$ cat src/rtl/seg_pkg.sv
// rtl/seg_pkg.sv - shared constants and FSM encoding for the segment display arbiter
package seg_pkg;

  localparam int DIGIT_W = 5;
  localparam int DIGIT_N = 4;
  localparam int DISP_W  = DIGIT_W * DIGIT_N;
  localparam int CNT_W   = 26;

  typedef logic [1:0]        state_t;
  typedef logic [DISP_W-1:0] disp_t;

  localparam logic [1:0] ST_IDLE = 2'd0;
  localparam logic [1:0] ST_SHOW = 2'd1;
  localparam logic [1:0] ST_GAP  = 2'd2;

  // Index of the set bit of a one-hot 3-bit vector (0 when none is set).
  function automatic logic [1:0] onehot_to_idx(input logic [2:0] oh);
    logic [1:0] idx;
    idx = 2'd0;
    if (oh[1]) idx = 2'd1;
    if (oh[2]) idx = 2'd2;
    return idx;
  endfunction

endpackage

$ cat src/rtl/rr_pick3.sv
// rtl/rr_pick3.sv - combinational 3-way round-robin winner selection
module rr_pick3
  import seg_pkg::*;
(
  input  logic [2:0] req,
  input  logic [1:0] last_owner,
  output logic [2:0] winner,
  output logic       valid
);

  // Search starts just after the previous owner and wraps 2->0.
  always_comb begin
    winner = 3'b000;
    case (last_owner)
      2'd0: begin
        if (req[1])      winner = 3'b010;
        else if (req[2]) winner = 3'b100;
        else if (req[0]) winner = 3'b001;
      end
      2'd1: begin
        if (req[2])      winner = 3'b100;
        else if (req[0]) winner = 3'b001;
        else if (req[1]) winner = 3'b010;
      end
      default: begin
        if (req[0])      winner = 3'b001;
        else if (req[1]) winner = 3'b010;
        else if (req[2]) winner = 3'b100;
      end
    endcase
    valid = |req;
  end

endmodule

$ cat src/rtl/seg_display_arbiter.sv
// rtl/seg_display_arbiter.sv - time-sliced arbiter sharing one 4-digit display among 3 requesters
module seg_display_arbiter
  import seg_pkg::*;
#(
  parameter int          DWELL        = 50000000,
  parameter int          GAP          = 5000000,
  parameter logic [19:0] IDLE_PATTERN = 20'h00000
) (
  input  logic        mclk,
  input  logic        rst_N,
  input  logic [2:0]  req,
  input  logic [59:0] req_digits,
  output logic [2:0]  grant,
  output logic [19:0] digits_out,
  output logic        busy
);

  localparam logic [CNT_W-1:0] DWELL_MAX  = CNT_W'(DWELL);
  localparam logic [CNT_W-1:0] DWELL_LAST = CNT_W'(DWELL - 1);
  localparam logic [CNT_W-1:0] GAP_LAST   = CNT_W'(GAP - 1);

  state_t           state;
  logic [1:0]       last_owner;
  logic [CNT_W-1:0] dwell_cnt;
  logic [CNT_W-1:0] gap_cnt;
  logic [2:0]       pick_win;
  logic             pick_valid;
  disp_t            owner_digits;
  logic             owner_req;
  logic             others_req;

  rr_pick3 u_pick (
    .req        (req),
    .last_owner (last_owner),
    .winner     (pick_win),
    .valid      (pick_valid)
  );

  // During SHOW last_owner is the current owner, so it selects the live digit slice.
  always_comb begin
    owner_digits = req_digits[19:0];
    case (last_owner)
      2'd1:    owner_digits = req_digits[39:20];
      2'd2:    owner_digits = req_digits[59:40];
      default: owner_digits = req_digits[19:0];
    endcase
    owner_req  = |(req & grant);
    others_req = |(req & ~grant);
  end

  assign busy = (state != ST_IDLE);

  // Arbitration FSM: IDLE picks a winner, SHOW holds it for the dwell, GAP blanks between owners.
  always_ff @(posedge mclk or negedge rst_N) begin
    if (!rst_N) begin
      state      <= ST_IDLE;
      grant      <= 3'b000;
      digits_out <= IDLE_PATTERN;
      dwell_cnt  <= '0;
      gap_cnt    <= '0;
      last_owner <= 2'd2;
    end else begin
      case (state)
        ST_IDLE: begin
          grant      <= 3'b000;
          digits_out <= IDLE_PATTERN;
          if (pick_valid) begin
            grant      <= pick_win;
            last_owner <= onehot_to_idx(pick_win);
            dwell_cnt  <= '0;
            state      <= ST_SHOW;
          end
        end
        ST_SHOW: begin
          if (!owner_req || (dwell_cnt >= DWELL_LAST && others_req)) begin
            grant      <= 3'b000;
            digits_out <= IDLE_PATTERN;
            gap_cnt    <= '0;
            state      <= ST_GAP;
          end else begin
            digits_out <= owner_digits;
            if (dwell_cnt < DWELL_MAX) dwell_cnt <= dwell_cnt + 1'b1;
          end
        end
        ST_GAP: begin
          digits_out <= IDLE_PATTERN;
          if (gap_cnt == GAP_LAST) state <= ST_IDLE;
          else gap_cnt <= gap_cnt + 1'b1;
        end
        default: begin
          state      <= ST_IDLE;
          grant      <= 3'b000;
          digits_out <= IDLE_PATTERN;
        end
      endcase
    end
  end

endmodule

$ cat config.mk
export PLATFORM = ihp-sg13g2
export DESIGN_NAME = seg_display_arbiter
export DESIGN_NICKNAME = d
export VERILOG_FILES = /design/src/rtl/seg_pkg.sv /design/src/rtl/rr_pick3.sv /design/src/rtl/seg_display_arbiter.sv
export SDC_FILE = /design/constraint.sdc
export NUM_CORES = 1
export LEC_CHECK = 0
export ABC_AREA = 0
export BUFFER_PORTS_ARGS = -buffer_cell sg13g2_buf_2
export CORE_MARGIN = 20
export CORE_UTILIZATION = 42
export CTS_CLUSTER_DIAMETER = 50
export DETAILED_ROUTE_END_ITERATION = 16
export GPL_TIMING_DRIVEN = 0
export HOLD_SLACK_MARGIN = 0.02
export SLEW_MARGIN = 20
export SYNTH_ARGS = -nofsm -noshare
export SYNTH_HDL_FRONTEND = slang
export SYNTH_SLANG_ARGS = --single-unit
export TNS_END_PERCENT = 10
$ cat constraint.sdc
create_clock -name mclk -period 2.76 [get_ports mclk]
set_input_delay 0.138 -clock mclk [delete_from_list [all_inputs] [get_ports mclk]]
set_output_delay 0.138 -clock mclk [all_outputs]
set_load 0.03 [all_outputs]
# Word level (Yosys, flattened, before mapping)
# Index checks and enable logic that the tools add are counted.
# totals
out_inout_bits	24
input_bits	65
register_bits	79
# classes
magnitude_cmp	2
n_reduce_logical	16
n_eq_ne	11
muxes	29
addsub	2
n_bitwise	4
# ops
operator	n
$mux W26	5
$pmux W26 S2	2
$add A26 B1 Y26 const B	2
$mux W20	2
$pmux W20 S2	1
$mux W3	9
$eq A26 B23 Y1 const B	1
$ge A26 B26 Y1 const B	1
$lt A26 B26 Y1 const B	1
$ne A2 B2 Y1 const B	6
$mux W2	5
$pmux W3 S3	1
$reduce_or A3 Y1	3
$and A3 B3 Y3	2
$pmux W2 S3	1
$pmux W3 S2	1
$reduce_and A3 Y1	2
$reduce_bool A2 Y1	3
$eq A2 B1 Y1 const B	2
$eq A2 B2 Y1 const B	2
$logic_not A2 Y1	2
$reduce_and A2 Y1	2
$reduce_and A4 Y1	1
$not A3 Y3	1
5 further kinds	6

# Depth between registers and ports, before layout
# Gate-level depths: netlist of the first run.
# depth
word_depth	7
mapped_depth	11

# By module
# A second synthesis of the first run with hierarchy kept.
# hier_totals
cells_unflattened	552
hier_area_um2	8560.3
# modules_own_cells
mod	instances	area_per_inst_um2	cells_per_inst
seg_display_arbiter	1	8451.4	540
rr_pick3	1	108.9	12

# Worst setup path before layout of the first run
# Ideal clock, no wire load.
# synth_path
path_type	register to register
start	reg dwell_cnt[0]
end	reg dwell_cnt[21]
path_stages_with_launch	11
n_path_buf	3
arrival_ps	1333
period_less_slack_ps	1451
setup_slack_ps	1309
path_cell_list	dfrbpq_1 and3_1 buf_4 and2_2 o21ai_1 a21oi_2 buf_8 a221oi_1 buf_4 nand4_1 mux2_1
# synth_via
elab_chain_cells	5
# synth_rtl
element	line_no	text
start: declaration	seg_display_arbiter.sv:24	logic [CNT_W-1:0] dwell_cnt;
start signal: assignment	seg_display_arbiter.sv:82	if (dwell_cnt < DWELL_MAX) dwell_cnt <= dwell_cnt + 1'b1;
$ge A26 B26 Y1	seg_display_arbiter.sv:75	if (!owner_req || (dwell_cnt >= DWELL_LAST && others_req)) begin
$logic_and A1 B1 Y1	seg_display_arbiter.sv:75	
$logic_or A1 B1 Y1	seg_display_arbiter.sv:75	
$ne A2 B2 Y1 (no source line)	-	
$reduce_and A4 Y1 (no source line)	-	
# Parallel ways exist; a longest one is shown, timed or not. The select of a mux whose other input is x is not followed.
# A chain may end at the register's enable or synchronous reset.

# Worst setup path after layout of the first run
# layout_path
start	reg dwell_cnt[0]
end	reg dwell_cnt[11]
# The elaborated chain is that of the path after synthesis.

==> impl_summary.txt, run 1 <==
----------------------------------------------------
[Status]
  Violations in the final reports ... fanout limit
  Outcome ... finished, violations left

[Clock network]
  Total number of H-tree levels ... 4
  CTS root buf ... sg13g2_buf_8
  Clock-pin transition on the worst setup and hold timing paths ... around 0.030 ns
  CTS tree ... built
  Post-cts sizing count ... 0
  Post-CTS setup buffers ... 0
  Number of sinks on the clock net ... 79
  CTS buffer count ... 17
  CTS hold repair buffers ... 0
  Clock insertion delay at the later pin of the skew report ... 0.30 ns
  Buffers from clock root to sink, at most ... 2

[Synthesis]
  Xor and xnor area share after synthesis ... 0.0360
  Commonest register cell after synthesis ... sg13g2_dfrbpq_1
  Share of cell area taken by muxes after synthesis ... 0.0665
  Simple-gate portion of the synthesized area ... 0.262
  Portion of the post-synthesis area used by sequential elements ... 0.458
  Number of synthesized register bits ... 79
  Mapped Avg Cell Area ... 15.8 µm²
  Number of different library cells in the post-synthesis netlist ... 34
  Share of the synthesized area in compound gates (AO/OA/AOI/OAI) ... 0.123
  Warning count from the yosys run ... 1
  Area share of the leading cell type in the synthesized netlist ... 0.458
  Largest family of logic cells by synthesized area ... simple AND/OR/NAND/NOR gates
  Number of nets in the synthesized netlist ... around 600
  Dominant cell by count in the synthesized netlist ... sg13g2_dfrbpq_1
  Most area-hungry cell type in the Yosys netlist ... sg13g2_dfrbpq_1
  Cell area after synthesis ... approximately 8500 µm²
  Number of standard cells after synthesis ... roughly 540
  Cell types with the largest area share after synthesis ... sg13g2_dfrbpq_1, sg13g2_a21oi_1, sg13g2_mux2_1, sg13g2_nand2_1, sg13g2_nor2_1
  List of most frequent post-synthesis cells ... sg13g2_dfrbpq_1, sg13g2_a21oi_1, sg13g2_nand2_1, sg13g2_nor2_1, sg13g2_nand3_1

[Routing]
  Overall via count from detail_route ... approximately 4200
  Violation count after the first detailed-route iteration ... 170
  Total length of routed Metal3 wires ... around 7000 µm
  Final WL ... 18300 µm
  1st-pass router iterations ... 4
  WL Metal2 ... between 10000 and 15000 µm
  Routed wl Metal4 ... slightly below 400 µm
  Wire length per cell ... 26.8 µm
  Ratio of routed vias to standard cells ... just over 6
  ANT nets after route ... 0
  Post-detailed-route DRC marker count ... 0

[Global routing]
  Pin count of the biggest net entering global routing ... 17
  Wire length of the first global-routing pass ... about 29000 µm
  Overflow left after global routing ... 0
  Global routing usage summed across all routing layers ... 0.0760
  Initial antenna violation count ... 0
  Number of global-route vias before repair ... roughly 4400

[Worst setup path]
  R2r setup slk ... ~0.93 ns
  Reg2reg end ... dwell_cnt[11]$_DFFE_PN0P_
  Startpoint of the lowest-slack register-to-register path ... dwell_cnt[0]$_DFFE_PN0P_
  Crit Path Class ... reg2reg
  Kind of launch point of the worst setup path ... register
  Critical path origin ... dwell_cnt[0]$_DFFE_PN0P_
  CP endpoint kind ... register
  CP Max Fanout ... 8
  Data required time of the critical path ... 2.93 ns
  R2r worst-path depth ... 12
  Arrival time worst endpoint ... approximately 2.0 ns
  Crit path to ... dwell_cnt[11]$_DFFE_PN0P_

[Finish]
  Area growth syn-to-layout ... 21.7%
  Share of layout cells above drive strength 1 ... 0.192
  Fillers ... around 1100
  Register area ... between 3000 and 4000 µm²
  Number of nets in the finished design ... between 700 and 800
  Area of all placed cells without fillers ... between 10000 and 15000 µm²
  Area of the multi-input gates ... 4130 µm²
  Ant. Diodes ... 0

[Power]
  Reported net switching power ... 1260 µW
  Clock power frac ... 0.280
  Sequential share of power ... 0.410
  Switching portion of total power ... 0.284
  Power per Cell Area ... approximately 430 nW/µm²
  Cell-internal power ... between 3000 and 4000 µW
  Max rail drop VDD ... approximately 0.0088 V
  Leak pwr ... ~0.62 µW
  Logic gate share of total power ... 0.310

[Floorplan]
  Y dimension of the die ... approximately 180 µm
  Chip Width ... ~180 µm
  Initial standard-cell utilization of the core ... 0.439
  Row count ... 36
  Number of top-level pins ... 89
  Core Box Area ... roughly 19000 µm²
  Die ar. ... roughly 33000 µm²
  Taps Inserted ... 0

[Timing]
  Actual slew at the worst max-slew pin ... around 0.4 ns
  Min Tclk post-route ... ~1.8 ns
  Pins over their fanout limit ... 1
  Final hold violations ... 0
  Final slew viol count ... 0
  Relative slew slack ... 0.844
  Setup repair after global routing missed its margin ... false
  Count of endpoints failing setup in the final report ... 0
  Share of the clock period used by the worst path after layout ... 0.662
  Clock Skew ... 0.00898 ns
  Sum of negative setup slack ... 0 ns
  Maximum frequency from static timing analysis ... between 500 and 600 MHz

[Place]
  Final weighted congestion in routability-driven placement ... 0.467
  Count of input and output buffers ... 88
  Post-DP HPWL ... between 10000 and 15000 µm
  Cell Area, Placed ... ~9500 µm²

[Worst hold path]
  Hold crit path type ... in2reg

[Flow run]
  Number of violations of the max-capacitance limit ... 0

----------------------------------------------------
area by class of cell:
class	instances	share of cell area
repair buffers	127	0.105
clock inverters	1	0.000529
flip-flops and latches	79	0.376
clock buffers	17	0.0728
multi-input cells	401	0.401
plain buffers	36	0.0338
inverters	21	0.0111
worst max-delay path, stage by stage, from the launching register on:
cell,delay [ns]
sg13g2_dfrbpq_1,0.21
sg13g2_and3_1,0.10
sg13g2_buf_4,0.09
sg13g2_and2_2,0.10
sg13g2_o21ai_1,0.18
sg13g2_a21oi_2,0.11
sg13g2_buf_8,0.11
sg13g2_a221oi_1,0.16
sg13g2_buf_4,0.17
sg13g2_buf_8,0.08
sg13g2_buf_1,0.16
sg13g2_nand3_1,0.15
sg13g2_a21oi_1,0.09
layer usage:
layer   vias up  GRT usage  part of all wire
Metal5        -          0                 0
Metal4        0   0.000541             0.021
Metal3       84      0.106              0.38
Metal2     1920      0.210              0.59
Metal1     2202          -                 -
worst min-delay path by stage:
stage / from / endpoint / slack [ns] / depth (start not counted)
6_report: req_digits[1] / digits_out[1]$_DFF_PN0_ / 0.11 / 5
5_1_grt: req[1] / last_owner[0]$_DFFE_PN0P_ / 0.08 / 3
2_1_floorplan: rst_N / digits_out[0]$_DFF_PN0_ / 0.24 / 0
3_5_place_dp: gap_cnt[24]$_DFFE_PN0P_ / gap_cnt[24]$_DFFE_PN0P_ / 0.31 / 2
3_3_place_gp: gap_cnt[24]$_DFFE_PN0P_ / gap_cnt[24]$_DFFE_PN0P_ / 0.30 / 2
4_1_cts: req_digits[1] / digits_out[1]$_DFF_PN0_ / 0.08 / 5
placed cells by master, fill, tap and decap left out, drive strengths merged, types with 2 or more instances in the layout:
cell type  netlist  routed
nand3b           2       2
nand2b          26      26
nand3           32      32
nor2            45      45
xnor2            8       8
nand2           45      45
o21ai           14      14
a21o            15      15
buf             36     180
and2            22      22
xor2            13      13
nand4            9       9
a21oi           72      72
and4             3       3
or2              3       3
dfrbpq          79      79
nor2b            2       2
and3            10      10
nor3            33      33
nor4             8       8
inv             21      22
a221oi           3       3
or3              3       3
mux2            31      31
logic make-up (layout without fill, tap and decap cells):
| group | after synthesis | after routing |
|---|---|---|
| AO/OA/AOI/OAI | 105 | 105 |
| XOR/XNOR | 21 | 21 |
| buffers and inverters | 57 | 202 |
| flip-flops | 79 | 79 |
| multiplexers | 31 | 31 |
| AND/OR/NAND/NOR | 244 | 244 |
through the flow:
step                      instances  setup slack [ns]   util  power [µW]  hold WS [ns]
final                           682             0.932  0.534        4440         0.105
after global routing            682             0.743  0.534        4660        0.0849
after CTS                       682             0.915  0.534        4470        0.0768
after detailed placement        664             0.953  0.495        3210         0.308
after global placement          625              1.15  0.480        3100         0.295
after floorplan                 537              1.31      -        2730         0.235
power groups by stage:
stage	Combinational [µW]	Clock, µW	Sequential [µW]
6_report	1380	1240	1820
5_1_grt	1510	1310	1830
4_1_cts	1380	1270	1820
3_5_place_dp	1370	0	1840
3_3_place_gp	1260	0	1830
2_1_floorplan	822	0	1910
flip-flops by register name, summed over array words and instances, names as in the netlist:
register    count
dwell_cnt      26
gap_cnt        26
digits_out     20
grant           3
last_owner      2
state           2
Note: power is estimated with default switching activity, not from simulation.
==> inputs of run 2 (changes only) <==
==> constraint.sdc (replaced) <==
create_clock -name mclk -period 1.7 [get_ports mclk]
set_input_delay 0.085 -clock mclk [delete_from_list [all_inputs] [get_ports mclk]]
set_output_delay 0.085 -clock mclk [all_outputs]
set_load 0.03 [all_outputs]
==> impl_summary.txt, run 2 (synthesis gave the netlist of run 1 again) <==
----------------------------------------------------
[Status]
  Outcome ... finished, violations left (unchanged)
  Violations in the final reports ... fanout limit (unchanged)

[Finish]
  Top library cells by usage in the layout, fill and taps aside ... sg13g2_buf_2, sg13g2_dfrbpq_1, sg13g2_buf_1 (was sg13g2_buf_2, sg13g2_dfrbpq_1, sg13g2_a21oi_1)
  Area growth syn-to-layout ... 24.5% (was 21.7%)
  Ant. Diodes ... 0 (unchanged)
  Largest registers ranked by flip-flop count ... dwell_cnt x26, gap_cnt x26, digits_out x20 (unchanged)
  Post-Route Utilization ... 0.547 (was 0.534)
  Share of layout cells above drive strength 1 ... 0.207 (was 0.192)
  Fillers ... 1077 (was 1085)
  Most common cell after layout, fill and taps aside ... sg13g2_buf_2 (unchanged)
  Number of nets in the finished design ... 767 (was 748)
  Final cell count without fillers ... 701 (was 682)

[Power]
  Power per Cell Area ... 703 nW/µm² (was 431 nW/µm²)
  Reported net switching power ... 2090 µW (was 1260 µW)
  Clock power frac ... 0.272 (was 0.280)
  Sequential share of power ... 0.399 (was 0.410)
  Logic gate share of total power ... 0.329 (was 0.310)
  Cell-internal power ... 5320 µW (was 3180 µW)
  Leak pwr ... 0.610 µW (was 0.621 µW)
  Max rail drop VDD ... 0.0132 V (was 0.00876 V)
  Switching portion of total power ... 0.282 (was 0.284)
  Total power after layout ... 7410 µW (was 4440 µW)

[Routing]
  Routed wl Metal4 ... 437 µm (was 389 µm)
  Violation count after the first detailed-route iteration ... 171 (was 170)
  Ratio of routed vias to standard cells ... 6.06 (was 6.17)
  Overall via count from detail_route ... 4251 (was 4206)
  Final WL ... 18500 µm (was 18300 µm)
  WL Metal2 ... 10900 µm (about the same)
  1st-pass router iterations ... 4 (unchanged)
  Total length of routed Metal3 wires ... 7160 µm (was 7040 µm)
  Post-detailed-route DRC marker count ... 0 (unchanged)
  Wire length per cell ... 26.4 µm (was 26.8 µm)
  ANT nets after route ... 0 (unchanged)

[Global routing]
  Pin count of the biggest net entering global routing ... 17 (unchanged)
  Number of global-route vias before repair ... 4413 (was 4396)
  Overflow left after global routing ... 0 (unchanged)
  Wire length of the first global-routing pass ... 29100 µm (was 29000 µm)
  Initial antenna violation count ... 0 (unchanged)
  Global routing usage summed across all routing layers ... 0.0762 (was 0.0760)

[Worst setup path]
  CP Max Fanout ... 7 (was 8)
  Crit Path Class ... reg2reg (unchanged)
  WP depth ... 11 (was 12)
  Kind of launch point of the worst setup path ... register (unchanged)
  CP endpoint kind ... register (unchanged)
  Arrival time worst endpoint ... 1.80 ns (was 1.99 ns)
  Worst path top cell family by delay ... compound AO/OA/AOI/OAI gates (was buffers and inverters)
  Slowest cell on crit path ... sg13g2_dfrbpq_2 (was sg13g2_dfrbpq_1)
  Largest incremental delay on the critical path ... 0.20 ns (was 0.21 ns)
  R2r worst-path depth ... 11 (was 12)
  Dominant cell type by count on the critical path ... sg13g2_buf_8
  CP bufs+invs ... 4 (was 5)
  Data required time of the critical path ... 1.87 ns (was 2.93 ns)
  Cells traversed along the worst timing path ... and3_1 -> buf_8 -> and2_2 -> o21ai_1 -> a21oi_2 -> buf_8 -> a221oi_1 -> buf_4 -> buf_2 -> nand4_1 -> mux2_1 (was and3_1 -> buf_4 -> and2_2 -> o21ai_1 -> a21oi_2 -> buf_8 -> a221oi_1 -> buf_4 -> buf_8 -> buf_1 -> nand3_1 -> a21oi_1)

[Timing]
  Setup repair after global routing missed its margin ... true (was false)
  Relative slew slack ... 0.843 (was 0.844)
  Clock Skew ... 0.00916 ns (was 0.00898 ns)
  Pins over their fanout limit ... 1 (unchanged)
  Maximum frequency from static timing analysis ... 617 MHz (was 547 MHz)
  Actual slew at the worst max-slew pin ... 0.393 ns (was 0.392 ns)
  Final slew viol count ... 0 (unchanged)
  Share of the clock period used by the worst path after layout ... 0.954 (was 0.662)
  Min Tclk post-route ... 1.62 ns (was 1.83 ns)
  Final-layout worst hold slack ... 0.0511 ns (was 0.105 ns)
  Final hold violations ... 0 (unchanged)
  Count of endpoints failing setup in the final report ... 0 (unchanged)

[Floorplan]
  Y dimension of the die ... 182 µm (unchanged)
  Number of top-level pins ... 89 (unchanged)
  Initial standard-cell utilization of the core ... 0.439 (unchanged)
  Taps Inserted ... 0 (unchanged)
  Chip Width ... 182 µm (unchanged)
  Row count ... 36 (unchanged)
  Core Box Area ... 19300 µm² (unchanged)
  Die ar. ... 33100 µm² (unchanged)

[Clock network]
  CTS root buf ... sg13g2_buf_8 (unchanged)
  Buffers from clock root to sink, at most ... 2 (unchanged)
  Number of sinks on the clock net ... 79 (unchanged)
  Total number of H-tree levels ... 4 (unchanged)
  Clock insertion delay at the later pin of the skew report ... 0.30 ns (about the same)
  CTS buffer count ... 17 (unchanged)
  CTS tree ... built (unchanged)
  Clock-pin transition on the worst setup and hold timing paths ... 0.03 ns (about the same)

[Place]
  Final weighted congestion in routability-driven placement ... 0.467 (unchanged)
  Count of input and output buffers ... 88 (unchanged)
  DP Cell Count ... 664 (unchanged)
  Post-DP HPWL ... 14400 µm (unchanged)

[Flow run]
  Number of violations of the max-capacitance limit ... 0 (unchanged)

[Worst hold path]
  Hold crit path type ... in2reg (unchanged)
  Worst Hold Depth ... 5 (unchanged)

----------------------------------------------------
run 2: cell types whose count changed in the layout (fill, tap and decap cells not counted), sizes merged:
cell	change
buf	+19
run 2: area by class of cell:
type | count | area, µm² | area share
Timing Repair Buffer | 146 | 1280 | 0.122
Multi-Input combinational cell | 401 | 4150 | 0.394
Clock buffer | 17 | 749 | 0.0711
Clock inverter | 1 | 5.44 | 0.000517
Inverter | 21 | 114 | 0.0109
Sequential cell | 79 | 3870 | 0.368
Buffer | 36 | 357 | 0.0339
run 2: worst register-to-register path: stages, from the launching register on:
cell and delay [ns]:
sg13g2_dfrbpq_2 0.20, sg13g2_and3_1 0.09, sg13g2_buf_8 0.08, sg13g2_and2_2 0.09
sg13g2_o21ai_1 0.18, sg13g2_a21oi_2 0.11, sg13g2_buf_8 0.10, sg13g2_a221oi_1 0.14
sg13g2_buf_4 0.15, sg13g2_buf_2 0.10, sg13g2_nand4_1 0.11, sg13g2_mux2_1 0.15
run 2: power groups by stage:
stage                     clock, µW  sequential [µW]  combinational (µW)
after floorplan                   0             3100                1340
after global placement            0             2980                2050
after detailed placement          0             2980                2230
after CTS                      2060             2960                2290
after global routing           2130             2970                2670
final                          2020             2960                2440
run 2: per-layer routing:
| metal | vias to the layer above | share of wire | track usage |
|---|---|---|---|
| Metal3 | 88 | 0.39 | 0.106 |
| Metal2 | 1920 | 0.59 | 0.211 |
| Metal1 | 2243 | - | - |
| Metal5 | - | 0 | 0 |
| Metal4 | 0 | 0.024 | 0.000541 |
run 2: repair_timing:
action,in CTS,in global routing
pin swaps,4,17
hold buffers,0,0
setup buffers,2,17
gates resized for setup,8,11
setup endpoints to repair,19,43
run 2: final timing paths:
| kind | startpoint | endpoint | slack [ns] |
|---|---|---|---|
| worst max-delay path | dwell_cnt[0]$_DFFE_PN0P_ | dwell_cnt[21]$_DFFE_PN0P_ | 0.08 |
| worst min-delay path | req_digits[1] | digits_out[1]$_DFF_PN0_ | 0.05 |
| worst max register to register | dwell_cnt[0]$_DFFE_PN0P_ | dwell_cnt[21]$_DFFE_PN0P_ | 0.08 |
| worst min register to register | gap_cnt[24]$_DFFE_PN0P_ | gap_cnt[24]$_DFFE_PN0P_ | 0.32 |
| max in group asynchronous | rst_N | digits_out[18]$_DFF_PN0_ | 0.98 |
| min in group asynchronous | rst_N | grant[2]$_DFFE_PN0P_ | 0.16 |
run 2: metrics by stage:
stage          TNS (ns)  setup slack (ns)  cell area [µm²]
3_3_place_gp          0            0.0913             9260
2_1_floorplan         0             0.249             8460
4_1_cts               0            0.0136            10300
5_1_grt          -0.173           -0.0279            10500
6_report              0            0.0780            10500
3_5_place_dp      -1.16            -0.107             9540
==> inputs of run 3 (changes only) <==
--- a/config.mk
+++ b/config.mk
@@ -13,6 +13,7 @@
 export DETAILED_ROUTE_END_ITERATION = 16
 export GPL_TIMING_DRIVEN = 0
 export HOLD_SLACK_MARGIN = 0.02
+export PLACE_DENSITY = 0.66
 export SLEW_MARGIN = 20
 export SYNTH_ARGS = -nofsm -noshare
 export SYNTH_HDL_FRONTEND = slang
==> constraint.sdc (replaced) <==
create_clock -name mclk -period 1.3 [get_ports mclk]
set_input_delay 0.065 -clock mclk [delete_from_list [all_inputs] [get_ports mclk]]
set_output_delay 0.065 -clock mclk [all_outputs]
set_load 0.03 [all_outputs]
==> impl_summary.txt, run 3 (synthesis gave the netlist of run 1 again) <==
----------------------------------------------------
[Floorplan]
  Chip Width ... 182 µm (unchanged)
  Row count ... 36 (unchanged)
  Core Box Area ... 19300 µm² (unchanged)
  Number of top-level pins ... 89 (unchanged)
  Die ar. ... 33100 µm² (unchanged)
  Initial standard-cell utilization of the core ... 0.439 (unchanged)
  Y dimension of the die ... 182 µm (unchanged)
  Taps Inserted ... 0 (unchanged)

[Timing]
  Final slew viol count ... 0 (unchanged)
  Final hold violations ... 0 (unchanged)
  Count of endpoints failing setup in the final report ... 71 (was 0)
  Maximum frequency from static timing analysis ... 632 MHz (was 617 MHz)
  Relative slew slack ... 0.897 (was 0.843)
  Min Tclk post-route ... 1.58 ns (was 1.62 ns)
  Least setup slack across all paths after layout ... -0.282 ns (was 0.0780 ns)
  Setup repair after global routing missed its margin ... true (unchanged)
  Pins over their fanout limit ... 1 (unchanged)
  Share of the clock period used by the worst path after layout ... 1.22 (was 0.954)
  Clock Skew ... 0.00904 ns (was 0.00916 ns)
  Actual slew at the worst max-slew pin ... 0.259 ns (was 0.393 ns)

[Worst setup path]
  Kind of launch point of the worst setup path ... register (unchanged)
  R2r setup slk ... -0.28 ns (was 0.08 ns)
  Dominant cell type by count on the critical path ... sg13g2_buf_1 (was sg13g2_buf_8)
  Largest incremental delay on the critical path ... 0.21 ns (was 0.20 ns)
  Slowest cell on crit path ... sg13g2_or3_1 (was sg13g2_dfrbpq_2)
  Crit Path Class ... reg2reg (unchanged)
  Cells traversed along the worst timing path ... nand3_1 -> buf_1 -> buf_1 -> nor2_1 -> and3_1 -> nand3_1 -> or3_1 -> buf_1 -> nor3_2 -> mux2_1 (was and3_1 -> buf_8 -> and2_2 -> o21ai_1 -> a21oi_2 -> buf_8 -> a221oi_1 -> buf_4 -> buf_2 -> nand4_1 -> mux2_1)
  Reg2reg end ... dwell_cnt[22]$_DFFE_PN0P_ (was dwell_cnt[21]$_DFFE_PN0P_)
  CP endpoint kind ... register (unchanged)
  Startpoint of the lowest-slack register-to-register path ... dwell_cnt[14]$_DFFE_PN0P_ (was dwell_cnt[0]$_DFFE_PN0P_)
  Arrival time worst endpoint ... 1.75 ns (was 1.80 ns)
  Data required time of the critical path ... 1.47 ns (was 1.87 ns)
  Crit path to ... dwell_cnt[22]$_DFFE_PN0P_ (was dwell_cnt[21]$_DFFE_PN0P_)
  Critical path origin ... dwell_cnt[14]$_DFFE_PN0P_ (was dwell_cnt[0]$_DFFE_PN0P_)
  CP Max Fanout ... 4 (was 7)
  R2r worst-path depth ... 10 (was 11)

[Power]
  Switching portion of total power ... 0.280 (was 0.282)
  Clock power frac ... 0.258 (was 0.272)
  Logic gate share of total power ... 0.381 (was 0.329)
  Total power after layout ... 10700 µW (was 7410 µW)
  Reported net switching power ... 3010 µW (was 2090 µW)
  Sequential share of power ... 0.361 (was 0.399)
  Leak pwr ... 0.573 µW (was 0.610 µW)
  Cell-internal power ... 7730 µW (was 5320 µW)
  Power per Cell Area ... 942 nW/µm² (was 703 nW/µm²)
  Max rail drop VDD ... 0.0100 V (was 0.0132 V)

[Clock network]
  CTS buffer count ... 17 (unchanged)
  CTS root buf ... sg13g2_buf_8 (unchanged)
  Number of sinks on the clock net ... 79 (unchanged)
  CTS tree ... built (unchanged)
  Total number of H-tree levels ... 4 (unchanged)
  Clock insertion delay at the later pin of the skew report ... 0.29 ns (was 0.30 ns)
  Clock-pin transition on the worst setup and hold timing paths ... 0.03 ns (about the same)
  Buffers from clock root to sink, at most ... 2 (unchanged)

[Finish]
  Largest registers ranked by flip-flop count ... dwell_cnt x26, gap_cnt x26, digits_out x20 (unchanged)
  Ant. Diodes ... 0 (unchanged)
  Number of nets in the finished design ... 801 (was 767)
  Area of all placed cells without fillers ... 11400 µm² (was 10500 µm²)
  Area growth syn-to-layout ... 34.9% (was 24.5%)
  Top library cells by usage in the layout, fill and taps aside ... sg13g2_buf_2, sg13g2_buf_1, sg13g2_a21oi_1 (was sg13g2_buf_2, sg13g2_dfrbpq_1, sg13g2_buf_1)
  Share of layout cells above drive strength 1 ... 0.270 (was 0.207)
  Post-Route Utilization ... 0.592 (was 0.547)

[Place]
  Cell Area, Placed ... 9560 µm² (was 9540 µm²)
  Post-DP HPWL ... 14100 µm (was 14400 µm)
  Pre-CTS setup slack ... -0.467 ns (was -0.107 ns)
  Final weighted congestion in routability-driven placement ... 0.487 (was 0.467)
  Count of input and output buffers ... 88 (unchanged)

[Routing]
  Final WL ... 19600 µm (was 18500 µm)
  ANT nets after route ... 0 (unchanged)
  1st-pass router iterations ... 4 (unchanged)
  Total length of routed Metal3 wires ... 7170 µm (was 7160 µm)
  Routed wl Metal4 ... 799 µm (was 437 µm)
  Violation count after the first detailed-route iteration ... 221 (was 171)
  Ratio of routed vias to standard cells ... 6.05 (was 6.06)
  Post-detailed-route DRC marker count ... 0 (unchanged)
  WL Metal2 ... 11600 µm (was 10900 µm)
  Wire length per cell ... 26.2 µm (was 26.4 µm)
  Overall via count from detail_route ... 4523 (was 4251)

[Global routing]
  Wire length of the first global-routing pass ... 30700 µm (was 29100 µm)
  Pin count of the biggest net entering global routing ... 17 (unchanged)
  Initial antenna violation count ... 0 (unchanged)
  Number of global-route vias before repair ... 4615 (was 4413)
  Overflow left after global routing ... 0 (unchanged)
  Global routing usage summed across all routing layers ... 0.0795 (was 0.0762)

[Status]
  Outcome ... finished, violations left (unchanged)
  Violations in the final reports ... fanout limit, setup timing (was fanout limit)

[Worst hold path]
  Hold crit path type ... in2reg (unchanged)
  Worst Hold Depth ... 5 (unchanged)

[Flow run]
  Number of violations of the max-capacitance limit ... 0 (unchanged)

----------------------------------------------------
==> run 3: layer usage <==
layer	up-vias	GRT usage	share of wire
Metal3	123	0.109	0.37
Metal1	2330	-	-
Metal2	2068	0.221	0.59
Metal4	2	0.00122	0.041
Metal5	-	0	0.00015
==> run 3: final cells by class <==
cell class / instances / area [µm²]
fillers: 1026 / 7860
multi-input cells: 401 / 4300
flip-flops and latches: 79 / 3900
repair buffers: 184 / 1860
clock buffers: 30 / 844
plain buffers: 32 / 385
inverters: 21 / 114
clock inverters: 1 / 5.44
==> run 3: power by group through the flow <==
stage                     Combinational (µW)  Sequential [µW]  Clock (µW)
after floorplan                         1750             4060           0
after global placement                  2670             3900           0
after detailed placement                2920             3910           0
after CTS                               3620             3880        2810
after global routing                    4410             3910        2900
final                                   4090             3880        2770
==> run 3: critical path, delay by kind of cell, from the launching register on <==
family / cells / cell delay, ns
flops: 1 / 0.19
buf+inv: 3 / 0.28
mux: 1 / 0.16
simple gates: 6 / 0.84
==> run 3: what timing repair did <==
action / 4_1_cts / 5_1_grt
setup buffers: 32 / 27
cloned: 0 / 0
hold buffers: 2 / 0
pin swaps: 40 / 28
gates resized for setup: 65 / 41
endpoints found under the hold margin: 2 / 0
setup endpoints to repair: 73 / 78
==> run 3: through the flow <==
| step | hold slack (ns) | TNS [ns] | instances |
|---|---|---|---|
| finish | 0.0408 | -9.38 | 748 |
| global route | 0.0316 | -14.97 | 748 |
| CTS | 0.0220 | -8.63 | 727 |
| detailed placement | 0.298 | -20.14 | 664 |
| global placement | 0.298 | -11.06 | 625 |
| floorplan | 0.162 | -2.03 | 537 |
==> run 3: worst min path at each step <==
stage,slack [ns],start,to
final,0.04,req_digits[2],digits_out[2]$_DFF_PN0_
after global routing,0.03,req_digits[57],digits_out[17]$_DFF_PN0_
after CTS,0.02,req_digits[2],digits_out[2]$_DFF_PN0_
after detailed placement,0.30,dwell_cnt[0]$_DFFE_PN0P_,dwell_cnt[0]$_DFFE_PN0P_
after global placement,0.30,gap_cnt[24]$_DFFE_PN0P_,gap_cnt[24]$_DFFE_PN0P_
after floorplan,0.16,rst_N,digits_out[0]$_DFF_PN0_
